$ cat config.mk
export PLATFORM = asap7
export DESIGN_NAME = uart_tx_fifo_flat
export DESIGN_NICKNAME = d
export VERILOG_FILES = /design/src/rtl/uart_tx_fifo_if.sv /design/src/rtl/uart_tx_fifo.sv /design/src/flat_wrapper.sv
export SDC_FILE = /design/constraint.sdc
export NUM_CORES = 1
export LEC_CHECK = 0
export BUFFER_PORTS_ARGS = -buffer_cell BUFx2_ASAP7_75t_R
export CAP_MARGIN = 20
export CORE_MARGIN = 2.5
export CORE_UTILIZATION = 45
export CORNER = BC
export DETAILED_ROUTE_END_ITERATION = 10
export MAX_ROUTING_LAYER = M5
export PLACE_DENSITY_LB_ADDON = 0.1
export SETUP_SLACK_MARGIN = 40.0
export SYNTH_ARGS = -nofsm -noshare
export SYNTH_HDL_FRONTEND = slang
export SYNTH_SLANG_ARGS = --single-unit
$ cat constraint.sdc
# times in ps, capacitances in fF
create_clock -name clk -period 318 [get_ports clk]
set_clock_uncertainty 15 [all_clocks]
set_input_delay 31.8 -clock clk [delete_from_list [all_inputs] [get_ports clk]]
set_output_delay 31.8 -clock clk [all_outputs]
set_load 2 [all_outputs]
$ cat src/rtl/uart_tx_fifo_if.sv
// Byte-queue bus between the processor port / TX engine side and the uart_tx_fifo.
// The master side drives writes, flush and TXRDY; the slave side returns load, data and status.
interface uart_tx_fifo_if #(
  parameter int AW = 4
);
  logic          wr;
  logic [7:0]    din;
  logic          clr;
  logic          TXRDY;
  logic          load;
  logic [7:0]    OUT_PORT;
  logic          empty;
  logic          full;
  logic [AW:0]   count;
  logic          ovf;

  modport master (
    output wr, din, clr, TXRDY,
    input  load, OUT_PORT, empty, full, count, ovf
  );

  modport slave (
    input  wr, din, clr, TXRDY,
    output load, OUT_PORT, empty, full, count, ovf
  );
endinterface

$ cat src/rtl/uart_tx_fifo.sv
// Circular byte buffer feeding a UART TX engine: one load pulse per byte, issued only
// when TXRDY is high, then held off until TX drops TXRDY or a busy timeout expires.
module uart_tx_fifo #(
  parameter int AW      = 4,
  parameter int BUSY_TO = 8
) (
  input  logic          clk,
  input  logic          rst,
  uart_tx_fifo_if.slave bus
);
  localparam int DEPTH = 2 ** AW;
  localparam int TW    = $clog2(BUSY_TO + 1);

  typedef enum logic [1:0] {IDLE, LOAD, WAIT_BUSY} state_t;

  logic [7:0]    mem [DEPTH];
  logic [AW-1:0] wptr_reg, rptr_reg;
  logic [AW:0]   count_reg;
  logic          ovf_reg;
  logic          load_reg;
  logic [7:0]    out_reg;
  state_t        state_reg, state_next;
  logic [TW-1:0] timer_reg, timer_next;

  logic empty_w, full_w, enq, drop, deq;

  assign empty_w = (count_reg == '0);
  assign full_w  = (count_reg == (AW+1)'(DEPTH));

  // Fullness is judged on the registered count, so a same-cycle dequeue never frees a slot.
  assign enq  = bus.wr && !full_w && !bus.clr;
  assign drop = bus.wr &&  full_w && !bus.clr;

  always_comb begin
    state_next = state_reg;
    timer_next = timer_reg;
    deq        = 1'b0;
    if (bus.clr) begin
      state_next = IDLE;
      timer_next = '0;
    end else begin
      case (state_reg)
        IDLE: begin
          if (bus.TXRDY && !empty_w) begin
            deq        = 1'b1;
            state_next = LOAD;
          end
        end
        LOAD: begin
          state_next = WAIT_BUSY;
          timer_next = '0;
        end
        WAIT_BUSY: begin
          // Give up after BUSY_TO cycles so a TX engine that never drops TXRDY cannot stall us.
          if (!bus.TXRDY || timer_reg == TW'(BUSY_TO - 1)) begin
            state_next = IDLE;
          end else begin
            timer_next = timer_reg + TW'(1);
          end
        end
        default: state_next = IDLE;
      endcase
    end
  end

  always_ff @(posedge clk or negedge rst) begin
    if (!rst) begin
      state_reg <= IDLE;
      timer_reg <= '0;
    end else begin
      state_reg <= state_next;
      timer_reg <= timer_next;
    end
  end

  always_ff @(posedge clk or negedge rst) begin
    if (!rst) begin
      wptr_reg  <= '0;
      rptr_reg  <= '0;
      count_reg <= '0;
      ovf_reg   <= 1'b0;
      load_reg  <= 1'b0;
      out_reg   <= 8'h00;
    end else if (bus.clr) begin
      wptr_reg  <= '0;
      rptr_reg  <= '0;
      count_reg <= '0;
      ovf_reg   <= 1'b0;
      load_reg  <= 1'b0;
    end else begin
      load_reg <= deq;
      if (enq) begin
        wptr_reg <= wptr_reg + AW'(1);
      end
      if (deq) begin
        rptr_reg <= rptr_reg + AW'(1);
        out_reg  <= mem[rptr_reg];
      end
      if (drop) begin
        ovf_reg <= 1'b1;
      end
      case ({enq, deq})
        2'b10:   count_reg <= count_reg + (AW+1)'(1);
        2'b01:   count_reg <= count_reg - (AW+1)'(1);
        default: count_reg <= count_reg;
      endcase
    end
  end

  // Storage is deliberately left out of reset so it can map onto RAM.
  always_ff @(posedge clk) begin
    if (enq) begin
      mem[wptr_reg] <= bus.din;
    end
  end

  assign bus.load     = load_reg;
  assign bus.OUT_PORT = out_reg;
  assign bus.count    = count_reg;
  assign bus.empty    = empty_w;
  assign bus.full     = full_w;
  assign bus.ovf      = ovf_reg;
endmodule

$ cat src/flat_wrapper.sv
// flat-port wrapper written by rule: the top's interface ports become plain ports
module uart_tx_fifo_flat 
#(
  parameter int AW      = 4,
  parameter int BUSY_TO = 8
)
  (clk, rst, bus_wr, bus_din, bus_clr, bus_TXRDY, bus_load, bus_OUT_PORT, bus_empty, bus_full, bus_count, bus_ovf);
  uart_tx_fifo_if #(.AW(AW)) bus_i ();
  input  logic clk;
  input  logic rst;
  input wire logic [$bits(bus_i.wr)-1:0] bus_wr;
  input wire logic [$bits(bus_i.din)-1:0] bus_din;
  input wire logic [$bits(bus_i.clr)-1:0] bus_clr;
  input wire logic [$bits(bus_i.TXRDY)-1:0] bus_TXRDY;
  output wire logic [$bits(bus_i.load)-1:0] bus_load;
  output wire logic [$bits(bus_i.OUT_PORT)-1:0] bus_OUT_PORT;
  output wire logic [$bits(bus_i.empty)-1:0] bus_empty;
  output wire logic [$bits(bus_i.full)-1:0] bus_full;
  output wire logic [$bits(bus_i.count)-1:0] bus_count;
  output wire logic [$bits(bus_i.ovf)-1:0] bus_ovf;
  assign bus_i.wr = bus_wr;
  assign bus_i.din = bus_din;
  assign bus_i.clr = bus_clr;
  assign bus_i.TXRDY = bus_TXRDY;
  assign bus_load = bus_i.load;
  assign bus_OUT_PORT = bus_i.OUT_PORT;
  assign bus_empty = bus_i.empty;
  assign bus_full = bus_i.full;
  assign bus_count = bus_i.count;
  assign bus_ovf = bus_i.ovf;
  uart_tx_fifo #(.AW(AW), .BUSY_TO(BUSY_TO)) u_core (.clk(clk), .rst(rst), .bus(bus_i));
endmodule
# Word-level counts from Yosys, hierarchy flattened
# Memories as Yosys holds them, arrays and structs flattened. A register that Yosys moved wholly into a read port is not among the register bits.
# Cells that the tools add are included.
[word_totals]
memories = 1
input_bits = 13
reg_bits = 21
elab_cells = 65
ramBits = 128
output_inout_bits = 17
[classes]
n_eq_ne = 9
muxes = 21
reduce_logical = 21
n_addsub = 5
bitwise = 1
[memory_table]
columns = ["name", "words", "word_bits", "read_ports", "rd_ports_with_merged_regs", "write_ports", "line", "text"]
rows = [
  ["u_core.mem", 16, 8, 1, 1, 1, "uart_tx_fifo.sv:16", "logic [7:0] mem [DEPTH];"],
]
[ops]
columns = ["op", "n"]
rows = [
  ["2-to-1 mux 4 bit", 6],
  ["adder 4 x 1 -> 4 bit (second input constant)", 3],
  ["case mux 5 bit (2 select lines)", 1],
  ["2-to-1 mux 1 bit", 8],
  ["case mux 4 bit (2 select lines)", 1],
  ["2-to-1 mux 2 bit", 3],
  ["inequality test 3 x 2 -> 1 bit (second input constant)", 2],
  ["case mux 2 bit (3 select lines)", 1],
  ["AND reduction 2 bit", 3],
  ["nonzero test 2 bit", 3],
  ["nonzero test 3 bit", 2],
  ["adder 5 x 1 -> 5 bit (second input constant)", 1],
  ["== test 5 bit (second input constant)", 1],
  ["logical AND 1 bit", 5],
  ["logical NOT 1 bit", 5],
  ["logical NOT 5 bit", 1],
  ["2-to-1 mux 5 bit", 1],
  ["subtractor 5 x 1 -> 5 bit (second input constant)", 1],
  ["== test 2 x 1 -> 1 bit (second input constant)", 2],
  ["== test 2 bit (second input constant)", 2],
  ["== test 4 x 3 -> 1 bit (second input constant)", 1],
  ["inequality test 3 bit (second input constant)", 1],
  ["logical NOT 2 bit", 1],
  ["logical OR 1 bit", 1],
  ["inverter 1 bit", 1],
]

# Depth between registers and ports, before layout
# Gate-level depths: netlist of run 1.
[depth]
ltp_word = 9
depth_mapped = 13
ltp_nobuf = 12

# Least setup slack after synthesis of run 1
# OpenSTA, ideal clock, no wires.
[synth_path]
path_kind = "flip-flop to flip-flop"
start = "register u_core.count_reg[0] (netlist: u_core.bus.count[0])"
end = "register u_core.count_reg[3] (netlist: u_core.bus.count[3])"
required_ps = 288.0
path_stages_with_launch = 14
t_arrival_ps = 296.1
path_buffers = 1
period_less_slack_ps = 326.1
setup_time_ps = 15.0
slack_ps = -8.1
path_cell_list = "DFFASRHQNx1 AND5x1 OR4x1 BUFx3 OR2x2 INVx1 FAx1 INVx1 FAx1 INVx1 OR5x1 OAI21x1 OA33x2 NAND2x1"
[synth_between]
elab_chain_len = 9
elab_cells_between_ends = 17
cone_classes = "2 x add/sub; 3 x eq/ne; 5 x mux; 7 x reduce/logical"
[synth_lines]
columns = ["item", "line", "text"]
rows = [
  ["start, declared", "uart_tx_fifo.sv:18", "logic [AW:0] count_reg;"],
  ["start signal, assigned", "uart_tx_fifo.sv:103", "2'b10: count_reg <= count_reg + (AW+1)'(1);"],
  ["start signal, assigned", "uart_tx_fifo.sv:104", "2'b01: count_reg <= count_reg - (AW+1)'(1);"],
  ["start signal, assigned", "uart_tx_fifo.sv:105", "default: count_reg <= count_reg;"],
  ["logical NOT 5 bit *", "uart_tx_fifo.sv:27", "assign empty_w = (count_reg == '0);"],
  ["via bus_empty", "flat_wrapper.sv:17", "output wire logic [$bits(bus_i.empty)-1:0] bus_empty;"],
  ["logical NOT 1 bit *", "uart_tx_fifo.sv:44", "if (bus.TXRDY && !empty_w) begin"],
  ["logical AND 1 bit *", "uart_tx_fifo.sv:44", ""],
  ["2-to-1 mux 1 bit *", "uart_tx_fifo.sv:44", ""],
  ["2-to-1 mux 1 bit *", "uart_tx_fifo.sv:42", "case (state_reg)"],
  ["2-to-1 mux 1 bit *", "uart_tx_fifo.sv:38", "if (bus.clr) begin"],
  ["== test 2 x 1 -> 1 bit or == test 2 bit (tied branches)", "uart_tx_fifo.sv:102", "case ({enq, deq})"],
  ["case mux 5 bit (2 select lines)", "uart_tx_fifo.sv:102", ""],
  ["2-to-1 mux 5 bit", "uart_tx_fifo.sv:84", "end else if (bus.clr) begin"],
]
# Mark *: on every way through the listed nets, which the timed path passes. The rest lies on a longest branch.
# A chain may end at the register's enable or synchronous reset.

# Worst setup path after layout of run 1
[layout_path]
start = "register u_core.count_reg[2] (netlist: u_core.bus.count[2])"
end = "register u_core.count_reg[3] (netlist: u_core.bus.count[3])"
[layout_between]
elab_chain_len = 9
elab_cells_between_ends = 17
cone_classes = "2 x add/sub; 3 x eq/ne; 5 x mux; 7 x reduce/logical"
[layout_lines]
columns = ["item", "line"]
rows = [
  ["logical NOT 5 bit", "uart_tx_fifo.sv:27"],
  ["logical NOT 1 bit", "uart_tx_fifo.sv:44"],
  ["logical AND 1 bit", "uart_tx_fifo.sv:44"],
  ["2-to-1 mux 1 bit", "uart_tx_fifo.sv:44"],
  ["2-to-1 mux 1 bit", "uart_tx_fifo.sv:42"],
  ["2-to-1 mux 1 bit", "uart_tx_fifo.sv:38"],
  ["== test 2 x 1 -> 1 bit or == test 2 bit (tied branches)", "uart_tx_fifo.sv:102"],
  ["case mux 5 bit (2 select lines)", "uart_tx_fifo.sv:102"],
  ["2-to-1 mux 5 bit", "uart_tx_fifo.sv:84"],
]
# Parallel ways exist; a longest one is shown, timed or not.

==> summary.md, run 1 <==
| Metric | Value |
|---|---|
| Register area share after synthesis | `0.446` |
| Cells after Synth | `822` |
| CP max FO | `3` |
| Commonest non-fill, non-tap cells in the layout | `173 x AO21x1, 128 x DFFHQNx1, 116 x NOR2x1` |
| WL per Instance | `approximately 2.3 um` |
| CP max stage cell | `DFFASRHQNx1` |
| Max FFs per register | `128` |
| Via-to-Cell Ratio | `approximately 7.1` |
| Worst-margin pin slew | `approximately 120 ps` |
| Final setup violation count | `0` |
| Worst-path cell chain | `AND5x2, OR4x1, OR2x2, INVx2, FAx1, INVx1, FAx1, INVx1, OR5x1, OAI21x1, OA33x2, NAND2x1` |
| Fraction of layout cells with a size suffix above 1 | `0.252` |
| Clk root buf | `BUFx4` |
| First-pass DRT Iterations | `3` |
| Starting DRT DRC Count | `approximately 130` |
| Top cell type's share of synthesized area | `0.344` |
| Status | `complete, no violations` |
| Total power | `2.50 mW` |
| Power Dens Cells | `21000 nW/um^2` |
| Commonest non-fill, non-tap cell in the layout | `AO21x1` |
| Die W | `20.5 um` |
| Psw | `slightly above 0.8 mW` |
| Syn avg cell area | `about 0.13 um^2` |
| Die area | `421 um^2` |
| WS Path Type | `reg2reg` |
| Dpl ws | `between 10 and 15 ps` |
| Final net count | `between 800 and 900` |
| Setup tns final | `0 ps` |
| Clock sinks | `between 150 and 200` |
| FP Rows | `56` |
| Total Routing Usage GR | `0.0858` |
| GPL Wtd Cong | `roughly 0.6` |
| Worst setup SP type | `flip-flop` |
| Post-Layout Cell Count | `1009` |
| Post-synth top area cell | `DFFHQNx1` |
| CP Data Required Time | `350 ps` |
| CTS clock-pin slew for the worst setup and hold paths | `15 ps` |
| Lkg Pwr | `between 70 and 80 nW` |
| Skew-Pair Late Insertion Delay | `64 ps` |
| DRC viols | `0` |
| Synth top area cells | `DFFHQNx1 34%, AO21x1 14%, DFFASRHQNx1 10%` |
| Layout area overhead | `9.66%` |
| WL M4 | `between 150 and 200 um` |
| Combinational power share | `0.311` |
| Core area | `around 230 um^2` |
| Die Ht | `roughly 21 um` |
| Wire length of the first global-routing pass | `~3.5 mm` |
| I/O pin count | `30` |
| Yosys cell types | `36` |
| Final hold vios | `0` |
| RSZ-0062 raised after global routing | `yes` |
| Port Buf Inserts | `29` |
| Syn Std Cell Area | `roughly 110 um^2` |
| Rel. slew slack | `0.632` |
| Clock Power Share | `0.284` |
| H-tree depth | `4` |
| Pin count of the biggest net entering global routing | `51` |
| Fin crit share | `0.900` |
| Max-slew violations | `0` |
| Number of buffers and inverters on the critical path | `3` |
| CTS resizes | `0` |
| CTS Buf Count | `17` |
| HP Class | `in2async` |
| Crit path DAT | `around 320 ps` |
| Crit end category | `flip-flop` |
| Maximum buffer depth of the clock tree | `2` |
| Yosys warns | `1` |
| Final antenna-violating net count | `0` |
| Cell family with most CP delay | `simple AND/OR/NAND/NOR gates` |
| Max IR drop VDD | `about 0.0075 V` |
| Ys async rst share | `0.185` |
| Vias in the first global route | `around 6700` |
| Antenna cells | `0` |
| Power share of the sequential group | `0.405` |
| Initial core utilization | `0.464` |
| Final WS setup | `roughly 32 ps` |
| Flop and latch count out of synthesis | `157` |
| Final Util | `0.509` |
| Via count | `7201` |
| GR Overflow Total | `0` |
| Final worst path period need | `between 200 and 300 ps` |
| Total Routed Length | `approximately 2.3 mm` |
| Routed M2 length | `just under 1 mm` |
| Placed cells | `930` |
| Cell-internal power | `between 1.5 and 2 mW` |
| TritonCTS clock tree | `built` |
| Top_reg_cell synth | `DFFHQNx1` |
| Crit-path max cell delay | `~48 ps` |
| Max Clk Rate | `about 3500 MHz` |
| Switching Fraction | `0.330` |
| Detail Route M3 WL | `approximately 1.1 mm` |
| Hpwl dp | `roughly 1.5 mm` |
| Max_cap viols | `0` |
==> synthesized netlist by cell type, types with 3 or more instances <==
cell and instances:
INVx1 54, AOI22x1 8, AND2x2 59, AO221x1 16, DFFHQNx1 128, OA21x2 20
AND4x1 7, OAI22x1 10, AO21x2 3, BUFx6f 12, NAND2x1 40, AOI21x1 4
OA211x2 17, BUFx2 45, AND3x1 27, DFFASRHQNx1 29, BUFx3 11, AO21x1 173
NOR2x1 116, OR4x1 7, OR3x1 15
==> per-layer routing <==
metal,track usage,share of wire
M6,-,0
M4,0.0178,0.070
M3,0.134,0.49
M7,-,0
M2,0.155,0.42
M5,0.0126,0.019
==> tightest hold or removal path, cell delays in order <==
cell   delay [ps]
BUFx2          10
BUFx2          12
BUFx2          12
BUFx2          43
==> worst paths after layout <==
path,startpoint,to,slack (ps),cells after the start
min,rst,u_core.timer_reg[0],3,4
min in group clk,bus_wr,u_core.bus.ovf,8,5
min reg2reg,u_core.timer_reg[2],u_core.timer_reg[2],26,1
max reg2reg,u_core.bus.count[2],u_core.bus.count[3],32,12
max in group asynchronous,rst,u_core.rptr_reg[1],258,4
max,u_core.bus.count[2],u_core.bus.count[3],32,12
==> timing repair <==
| action | in CTS | in global routing |
|---|---|---|
| endpoints found under the setup margin | 1 | 2 |
| hold buffers | 33 | 3 |
| pin swaps | 4 | 3 |
| setup buffers | 9 | 2 |
| endpoints found under the hold margin | 170 | 9 |
==> logic make-up (layout without fill, tap and decap cells) <==
kind of cell             Yosys count  after routing  share of synthesized area
AO/OA/AOI/OAI                    257            257                      0.239
XOR/XNOR                           2              2                    0.00309
adder cells (fa/ha/maj)            2              2                    0.00377
buffers and inverters            126            173                     0.0817
flip-flops                       157            157                      0.446
other                              1             29                   0.000404
AND/OR/NAND/NOR                  277            277                      0.227
==> power by group through the flow <==
stage | Clock [mW] | Sequential [mW] | Combinational, mW
finish | 0.710 | 1.01 | 0.779
global route | 0.739 | 1.02 | 0.819
global placement | 0 | 1.04 | 0.727
floorplan | 0 | 1.02 | 0.638
detailed placement | 0 | 1.04 | 0.731
CTS | 0.716 | 1.01 | 0.776
==> through the flow <==
step | instance area (um^2) | hold slack (ps)
final | 119 | 3.08
after global routing | 119 | 4.06
after CTS | 118 | 0.271
after detailed placement | 110 | 25.6
after global placement | 110 | 26.2
after floorplan | 110 | -0.103
==> layout make-up <==
type                            instances  area, um^2
Sequential cell                       157        48.3
Clock inverter                         13        1.69
Inverter                               56        2.49
Clock buffer                           19        3.92
Multi-Input combinational cell        538        51.3
Fill cell                            1209         115
Tie cell                               29        1.27
Timing Repair Buffer                   85        6.55
Tap cell                              112        3.27
Note: power is estimated with default switching activity, not from simulation.
==> run 2, diff against run 1 <==
Settings changed: GPL_ROUTABILITY_DRIVEN set to 0, GPL_TIMING_DRIVEN set to 0.
==> summary.md, run 2 (synthesis results as in run 1) <==
| Metric | Value |
|---|---|
| Pin count of the biggest net entering global routing | `30 (was 51)` |
| Clk root buf | `BUFx4 (unchanged)` |
| HP Start | `bus_din[7]` |
| Failing checks | `negative hold slack` |
| Max Clk Rate | `3230 MHz (was 3490 MHz)` |
| GR Overflow Total | `0 (unchanged)` |
| Max-slew violations | `0 (unchanged)` |
| Placed cells | `991 (was 930)` |
| Hold depth | `4` |
| Rel. slew slack | `0.696 (was 0.632)` |
| Hpwl dp | `1.86 mm (was 1.50 mm)` |
| Die Ht | `20.5 um (unchanged)` |
| Fillers | `1261 (was 1209)` |
| Final hold vios | `1 (was 0)` |
| Status | `finished with violations (was complete, no violations)` |
| First-pass DRT Iterations | `4 (was 3)` |
| Total Routed Length | `2.61 mm (was 2.27 mm)` |
| Dpl ws | `-15.0 ps (was 14.0 ps)` |
| CP max FO | `3 (unchanged)` |
| Die area | `421 um^2 (unchanged)` |
| Final WS setup | `8.49 ps (was 31.8 ps)` |
| Final Util | `0.533 (was 0.509)` |
| FF-to-FF End | `u_core.bus.count[3] (unchanged)` |
| Combinational power share | `0.332 (was 0.311)` |
| Skew-Pair Late Insertion Delay | `65 ps (was 64 ps)` |
| CTS clock-pin slew for the worst setup and hold paths | `15 ps (about the same)` |
| Cell-internal power | `1.73 mW (was 1.68 mW)` |
| Commonest non-fill, non-tap cells in the layout | `173 x AO21x1, 128 x DFFHQNx1, 116 x NOR2x1 (unchanged)` |
| Die W | `20.5 um (unchanged)` |
| I/O pin count | `30 (unchanged)` |
| Crit path DAT | `342 ps (was 318 ps)` |
| R2r startpoint | `u_core.bus.count[0] (was u_core.bus.count[2])` |
| FP Rows | `56 (unchanged)` |
| Fraction of layout cells with a size suffix above 1 | `0.300 (was 0.252)` |
| Crit end category | `flip-flop (unchanged)` |
| Fin crit share | `0.973 (was 0.900)` |
| Clock Power Share | `0.276 (was 0.284)` |
| Crit-path max cell delay | `50 ps (was 48 ps)` |
| Commonest non-fill, non-tap cell in the layout | `AO21x1 (unchanged)` |
| Power Dens Cells | `20700 nW/um^2 (was 21000 nW/um^2)` |
| Power share of the sequential group | `0.392 (was 0.405)` |
| CTS Buf Count | `17 (unchanged)` |
| Final net count | `962 (was 899)` |
| Worst-margin pin slew | `97.1 ps (was 118 ps)` |
| Final Cell Area | `125 um^2 (was 119 um^2)` |
| WL per Instance | `2.44 um (was 2.25 um)` |
| Clock sinks | `157 (unchanged)` |
| Antenna cells | `0 (unchanged)` |
| Max_cap viols | `0 (unchanged)` |
| CP max stage cell | `DFFASRHQNx1 (unchanged)` |
| Maximum buffer depth of the clock tree | `2 (unchanged)` |
| Flop2flop setup slack | `8 ps (was 32 ps)` |
| H-tree depth | `4 (unchanged)` |
| Cell family with most CP delay | `simple AND/OR/NAND/NOR gates (unchanged)` |
| Max FFs per register | `128 (unchanged)` |
| Number of buffers and inverters on the critical path | `4 (was 3)` |
| Switching Fraction | `0.329 (was 0.330)` |
| Psw | `0.846 mW (was 0.826 mW)` |
| Via count | `7721 (was 7201)` |
| Layout area overhead | `14.9% (was 9.66%)` |
| Post-Layout Cell Count | `1071 (was 1009)` |
| Lkg Pwr | `78.9 nW (was 71.9 nW)` |
| Wire length of the first global-routing pass | `3.88 mm (was 3.52 mm)` |
| Final antenna-violating net count | `0 (unchanged)` |
| WS Path Type | `reg2reg (unchanged)` |
| Worst setup SP type | `flip-flop (unchanged)` |
| Vias in the first global route | `6909 (was 6718)` |
| HP Class | `in2reg (was in2async)` |
| Initial core utilization | `0.464 (unchanged)` |
| DRC viols | `0 (unchanged)` |
| TritonCTS clock tree | `built (unchanged)` |
| Final worst path period need | `310 ps (was 286 ps)` |
| Starting DRT DRC Count | `192 (was 125)` |
| Worst hold slack | `-0.118 ps (was 3.08 ps)` |
| Via-to-Cell Ratio | `7.21 (was 7.14)` |
| RSZ-0062 raised after global routing | `yes (unchanged)` |
| Port Buf Inserts | `29 (unchanged)` |
| CP Data Required Time | `351 ps (was 350 ps)` |
| Max IR drop VDD | `0.00559 V (was 0.00749 V)` |
| Worst-path cell chain | `AND5x2, OR4x1, BUFx6f, OR2x2, INVx2, FAx1, INVx1, FAx1, INVx1, OR5x1, OAI21x1, OA33x2, NAND2x1 (was AND5x2, OR4x1, OR2x2, INVx2, FAx1, INVx1, FAx1, INVx1, OR5x1, OAI21x1, OA33x2, NAND2x1)` |
| Endpoint of the worst hold path | `u_core.mem[4][7]` |
| Core area | `234 um^2 (unchanged)` |
| Worst r2r path cells | `13 (was 12)` |
| Final setup violation count | `0 (unchanged)` |
| Placement-stage cell area | `115 um^2 (was 110 um^2)` |
| Total Routing Usage GR | `0.0968 (was 0.0858)` |
[run 2: what timing repair did]
action | 4_1_cts | 5_1_grt
setup buffers | 10 | 6
gates cloned | 0 | 0
setup endpoints to repair | 3 | 2
gates resized for setup | 2 | 1
pin swaps | 6 | 2
endpoints found under the hold margin | 87 | 0
hold buffers | 33 | 0
[run 2: tightest hold or removal path, delay by kind of cell]
kind,cells,cell delay [ps]
compound gates,1,17
buf+inv,3,42
[run 2: area by class of cell]
cell class | instances | area [um^2] | area share
buffer | 70 | 6.49 | 0.0521
clock buffer | 21 | 4.23 | 0.0340
clock inverter | 10 | 1.17 | 0.00937
inverter | 56 | 2.49 | 0.0200
multi-input combinational | 538 | 51.3 | 0.412
sequential | 157 | 48.3 | 0.388
tap | 112 | 3.27 | 0.0262
tie | 29 | 1.27 | 0.0102
timing repair buffer | 78 | 5.98 | 0.0480
[run 2: power by group through the flow]
| stage | clock network [mW] | registers [mW] | logic, mW |
|---|---|---|---|
| 3_3_place_gp | 0 | 1.04 | 0.787 |
| 4_1_cts | 0.715 | 1.01 | 0.838 |
| 6_report | 0.710 | 1.01 | 0.855 |
| 2_1_floorplan | 0 | 1.02 | 0.638 |
| 5_1_grt | 0.735 | 1.02 | 0.891 |
| 3_5_place_dp | 0 | 1.04 | 0.790 |
[run 2: worst max-delay path by stage]
stage	startpoint	endpoint	slack (ps)	depth (start not counted)
floorplan	u_core.bus.count[3]	u_core.bus.count[3]	3	13
global placement	u_core.bus.count[3]	u_core.bus.count[3]	-12	13
detailed placement	u_core.bus.count[3]	u_core.bus.count[3]	-15	13
CTS	u_core.bus.count[0]	u_core.bus.count[3]	7	13
global route	u_core.bus.count[0]	u_core.bus.count[3]	2	13
finish	u_core.bus.count[0]	u_core.bus.count[3]	8	13
[run 2: routing by layer]
metal	global-route usage	vias to the layer above	routed length, um
M1	-	2976	-
M2	0.179	4292	1100
M3	0.147	407	1250
M4	0.0192	46	208
M5	0.0156	0	56
M6	-	0	0
M7	-	-	0
[run 2: per-stage QoR]
stage | power (mW) | hold slack (ps) | TNS [ps]
after floorplan | 1.66 | -0.103 | 0
after global placement | 1.82 | 25.2 | -12.3
after detailed placement | 1.83 | 26.3 | -15.0
after CTS | 2.56 | 0.0392 | 0
after global routing | 2.64 | 0.270 | 0
final | 2.57 | -0.118 | 0
==> run 3, diff against run 2 <==
Clock period 318 ps to 260 ps, I/O delays scaled along.
==> summary.md, run 3 (synthesis results as in run 1) <==
| Metric | Value |
|---|---|
| Worst setup SP type | `flip-flop (unchanged)` |
| Die W | `20.5 um (unchanged)` |
| I/O pin count | `30 (unchanged)` |
| Clk root buf | `BUFx4 (unchanged)` |
| Failing checks | `negative setup slack (was negative hold slack)` |
| Commonest non-fill, non-tap cells in the layout | `172 x AO21x1, 128 x DFFHQNx1, 93 x BUFx2 (was 173 x AO21x1, 128 x DFFHQNx1, 116 x NOR2x1)` |
| Placed cells | `991 (unchanged)` |
| Crit path DAT | `351 ps (was 342 ps)` |
| TritonCTS clock tree | `built (unchanged)` |
| WL M4 | `250 um (was 208 um)` |
| DRC viols | `0 (unchanged)` |
| Die Ht | `20.5 um (unchanged)` |
| Final setup violation count | `2 (was 0)` |
| Max Clk Rate | `3180 MHz (was 3230 MHz)` |
| Max-slew violations | `0 (unchanged)` |
| Final antenna-violating net count | `0 (unchanged)` |
| Hpwl dp | `1.88 mm (was 1.86 mm)` |
| Fraction of layout cells with a size suffix above 1 | `0.404 (was 0.300)` |
| WL per Instance | `2.50 um (was 2.44 um)` |
| Psw | `1.16 mW (was 0.846 mW)` |
| Initial core utilization | `0.464 (unchanged)` |
| Max IR drop VDD | `0.00627 V (was 0.00559 V)` |
| H-tree depth | `4 (unchanged)` |
| Clock sinks | `157 (unchanged)` |
| Crit end category | `flip-flop (unchanged)` |
| Commonest non-fill, non-tap cell in the layout | `AO21x1 (unchanged)` |
| Via count | `8149 (was 7721)` |
| Power Dens Cells | `24300 nW/um^2 (was 20700 nW/um^2)` |
| Final net count | `1014 (was 962)` |
| CP Data Required Time | `296 ps (was 351 ps)` |
| Routed M2 length | `1.09 mm (was 1.10 mm)` |
| Core area | `234 um^2 (unchanged)` |
| Fin crit share | `1.21 (was 0.973)` |
| Maximum buffer depth of the clock tree | `2 (unchanged)` |
| Switching Fraction | `0.337 (was 0.329)` |
| GR Overflow Total | `0 (unchanged)` |
| Via-to-Cell Ratio | `7.25 (was 7.21)` |
| Final WS setup | `-54.8 ps (was 8.49 ps)` |
| Final hold vios | `0 (was 1)` |
| Power share of the sequential group | `0.363 (was 0.392)` |
| Worst hold slack | `4.04 ps (was -0.118 ps)` |
| Die area | `421 um^2 (unchanged)` |
| Total Routing Usage GR | `0.102 (was 0.0968)` |
| Clock Power Share | `0.286 (was 0.276)` |
| Total power | `3.45 mW (was 2.57 mW)` |
| Max FFs per register | `128 (unchanged)` |
| Post-Layout Cell Count | `1124 (was 1071)` |
| Combinational power share | `0.350 (was 0.332)` |
| Flop2flop setup slack | `-55 ps (was 8 ps)` |
| Layout area overhead | `30.9% (was 14.9%)` |
| Placement-stage cell area | `116 um^2 (was 115 um^2)` |
| WS Path Type | `reg2reg (unchanged)` |
| Wire length of the first global-routing pass | `4.07 mm (was 3.88 mm)` |
| First-pass DRT Iterations | `4 (unchanged)` |
| RSZ-0062 raised after global routing | `yes (unchanged)` |
| FP Rows | `56 (unchanged)` |
| Port Buf Inserts | `29 (unchanged)` |
| CTS Buf Count | `17 (unchanged)` |
| Worst-margin pin slew | `100 ps (was 97.1 ps)` |
| Skew-Pair Late Insertion Delay | `65 ps (about the same)` |
| CTS clock-pin slew for the worst setup and hold paths | `15 ps (about the same)` |
| Setup tns final | `-87.1 ps (was 0 ps)` |
| Vias in the first global route | `7251 (was 6909)` |
| Starting DRT DRC Count | `223 (was 192)` |
| Final Cell Area | `142 um^2 (was 125 um^2)` |
| Antenna cells | `0 (unchanged)` |
| Lkg Pwr | `102 nW (was 78.9 nW)` |
| Uppermost routed layer | `M5 (unchanged)` |
| CP max FO | `5 (was 3)` |
| HP Class | `in2reg (unchanged)` |
| Cell-internal power | `2.29 mW (was 1.73 mW)` |
| Final worst path period need | `315 ps (was 310 ps)` |
| Rel. slew slack | `0.687 (was 0.696)` |
| Total Routed Length | `2.81 mm (was 2.61 mm)` |
| Detail Route M3 WL | `1.40 mm (was 1.25 mm)` |
| Status | `finished with violations (unchanged)` |
| Pin count of the biggest net entering global routing | `30 (unchanged)` |
| Max_cap viols | `0 (unchanged)` |
[run 3: cell count changes in the layout (fill, tap and decap cells not counted), moves of 15 or more]
cell | previous run | this run
BUFx2 | 108 | 93
NOR2x2 | 0 | 46
BUFx6f | 15 | 52
NOR2x1 | 116 | 70
BUFx12f | 1 | 23
[run 3: final cells by class]
type                            instances  area [um^2]
Fill cell                            1138         91.7
Tap cell                              112         3.27
Timing Repair Buffer                  130         13.2
Sequential cell                       157         48.3
Clock buffer                           20         4.48
Buffer                                 70         10.0
Clock inverter                         12         3.18
Multi-Input combinational cell        538         55.4
Inverter                               56         2.65
Tie cell                               29         1.27
[run 3: metal layers]
| layer | global-route usage | vias up |
|---|---|---|
| M1 | - | 3081 |
| M2 | 0.184 | 4538 |
| M3 | 0.157 | 470 |
| M4 | 0.0193 | 60 |
| M5 | 0.0189 | 0 |
| M6 | - | 0 |
| M7 | - | - |
[run 3: repair_timing]
action | 4_1_cts | 5_1_grt
endpoints found under the hold margin | 135 | 0
endpoints found under the setup margin | 137 | 149
resized for setup | 98 | 75
pin swaps | 27 | 35
hold buffers | 39 | 0
gates cloned | 4 | 2
setup buffers | 28 | 28
[run 3: power by group through the flow]
stage / Sequential [mW] / Combinational (mW) / Clock, mW
after floorplan: 1.25 / 0.784 / 0
after global placement: 1.27 / 0.964 / 0
after detailed placement: 1.27 / 0.971 / 0
after CTS: 1.25 / 1.11 / 0.994
after global routing: 1.26 / 1.25 / 1.02
final: 1.25 / 1.21 / 0.989
[run 3: through the flow]
stage	util	worst slack, ps
finish	0.607	-54.8
global route	0.607	-58.1
CTS	0.580	-48.6
detailed placement	0.499	-71.6
global placement	0.499	-68.8
floorplan	-	-54.7
[run 3: path summary, 6_finish.rpt]
path | end | startpoint | cells past startpoint
setup / recovery | u_core.bus.count[3] | u_core.bus.count[3] | 13
hold / removal | u_core.timer_reg[2] | bus_TXRDY | 7
setup reg to reg | u_core.bus.count[3] | u_core.bus.count[3] | 13
hold reg to reg | u_core.timer_reg[2] | u_core.timer_reg[2] | 1
max in group asynchronous | u_core.bus.OUT_PORT[1] | rst | 5
min in group asynchronous | u_core.bus.count[0] | rst | 5
[run 3: worst max-delay path: stages (launching register included)]
cell,delay [ps]
DFFASRHQNx1,56
AND5x2,26
OR4x1,28
BUFx6f,15
OR2x2,19
INVx3,7
FAx1,12
INVx1,16
FAx1,20
INVx1,15
OR5x1,21
OAI21x1,10
OA33x2,30
NAND2x1,8
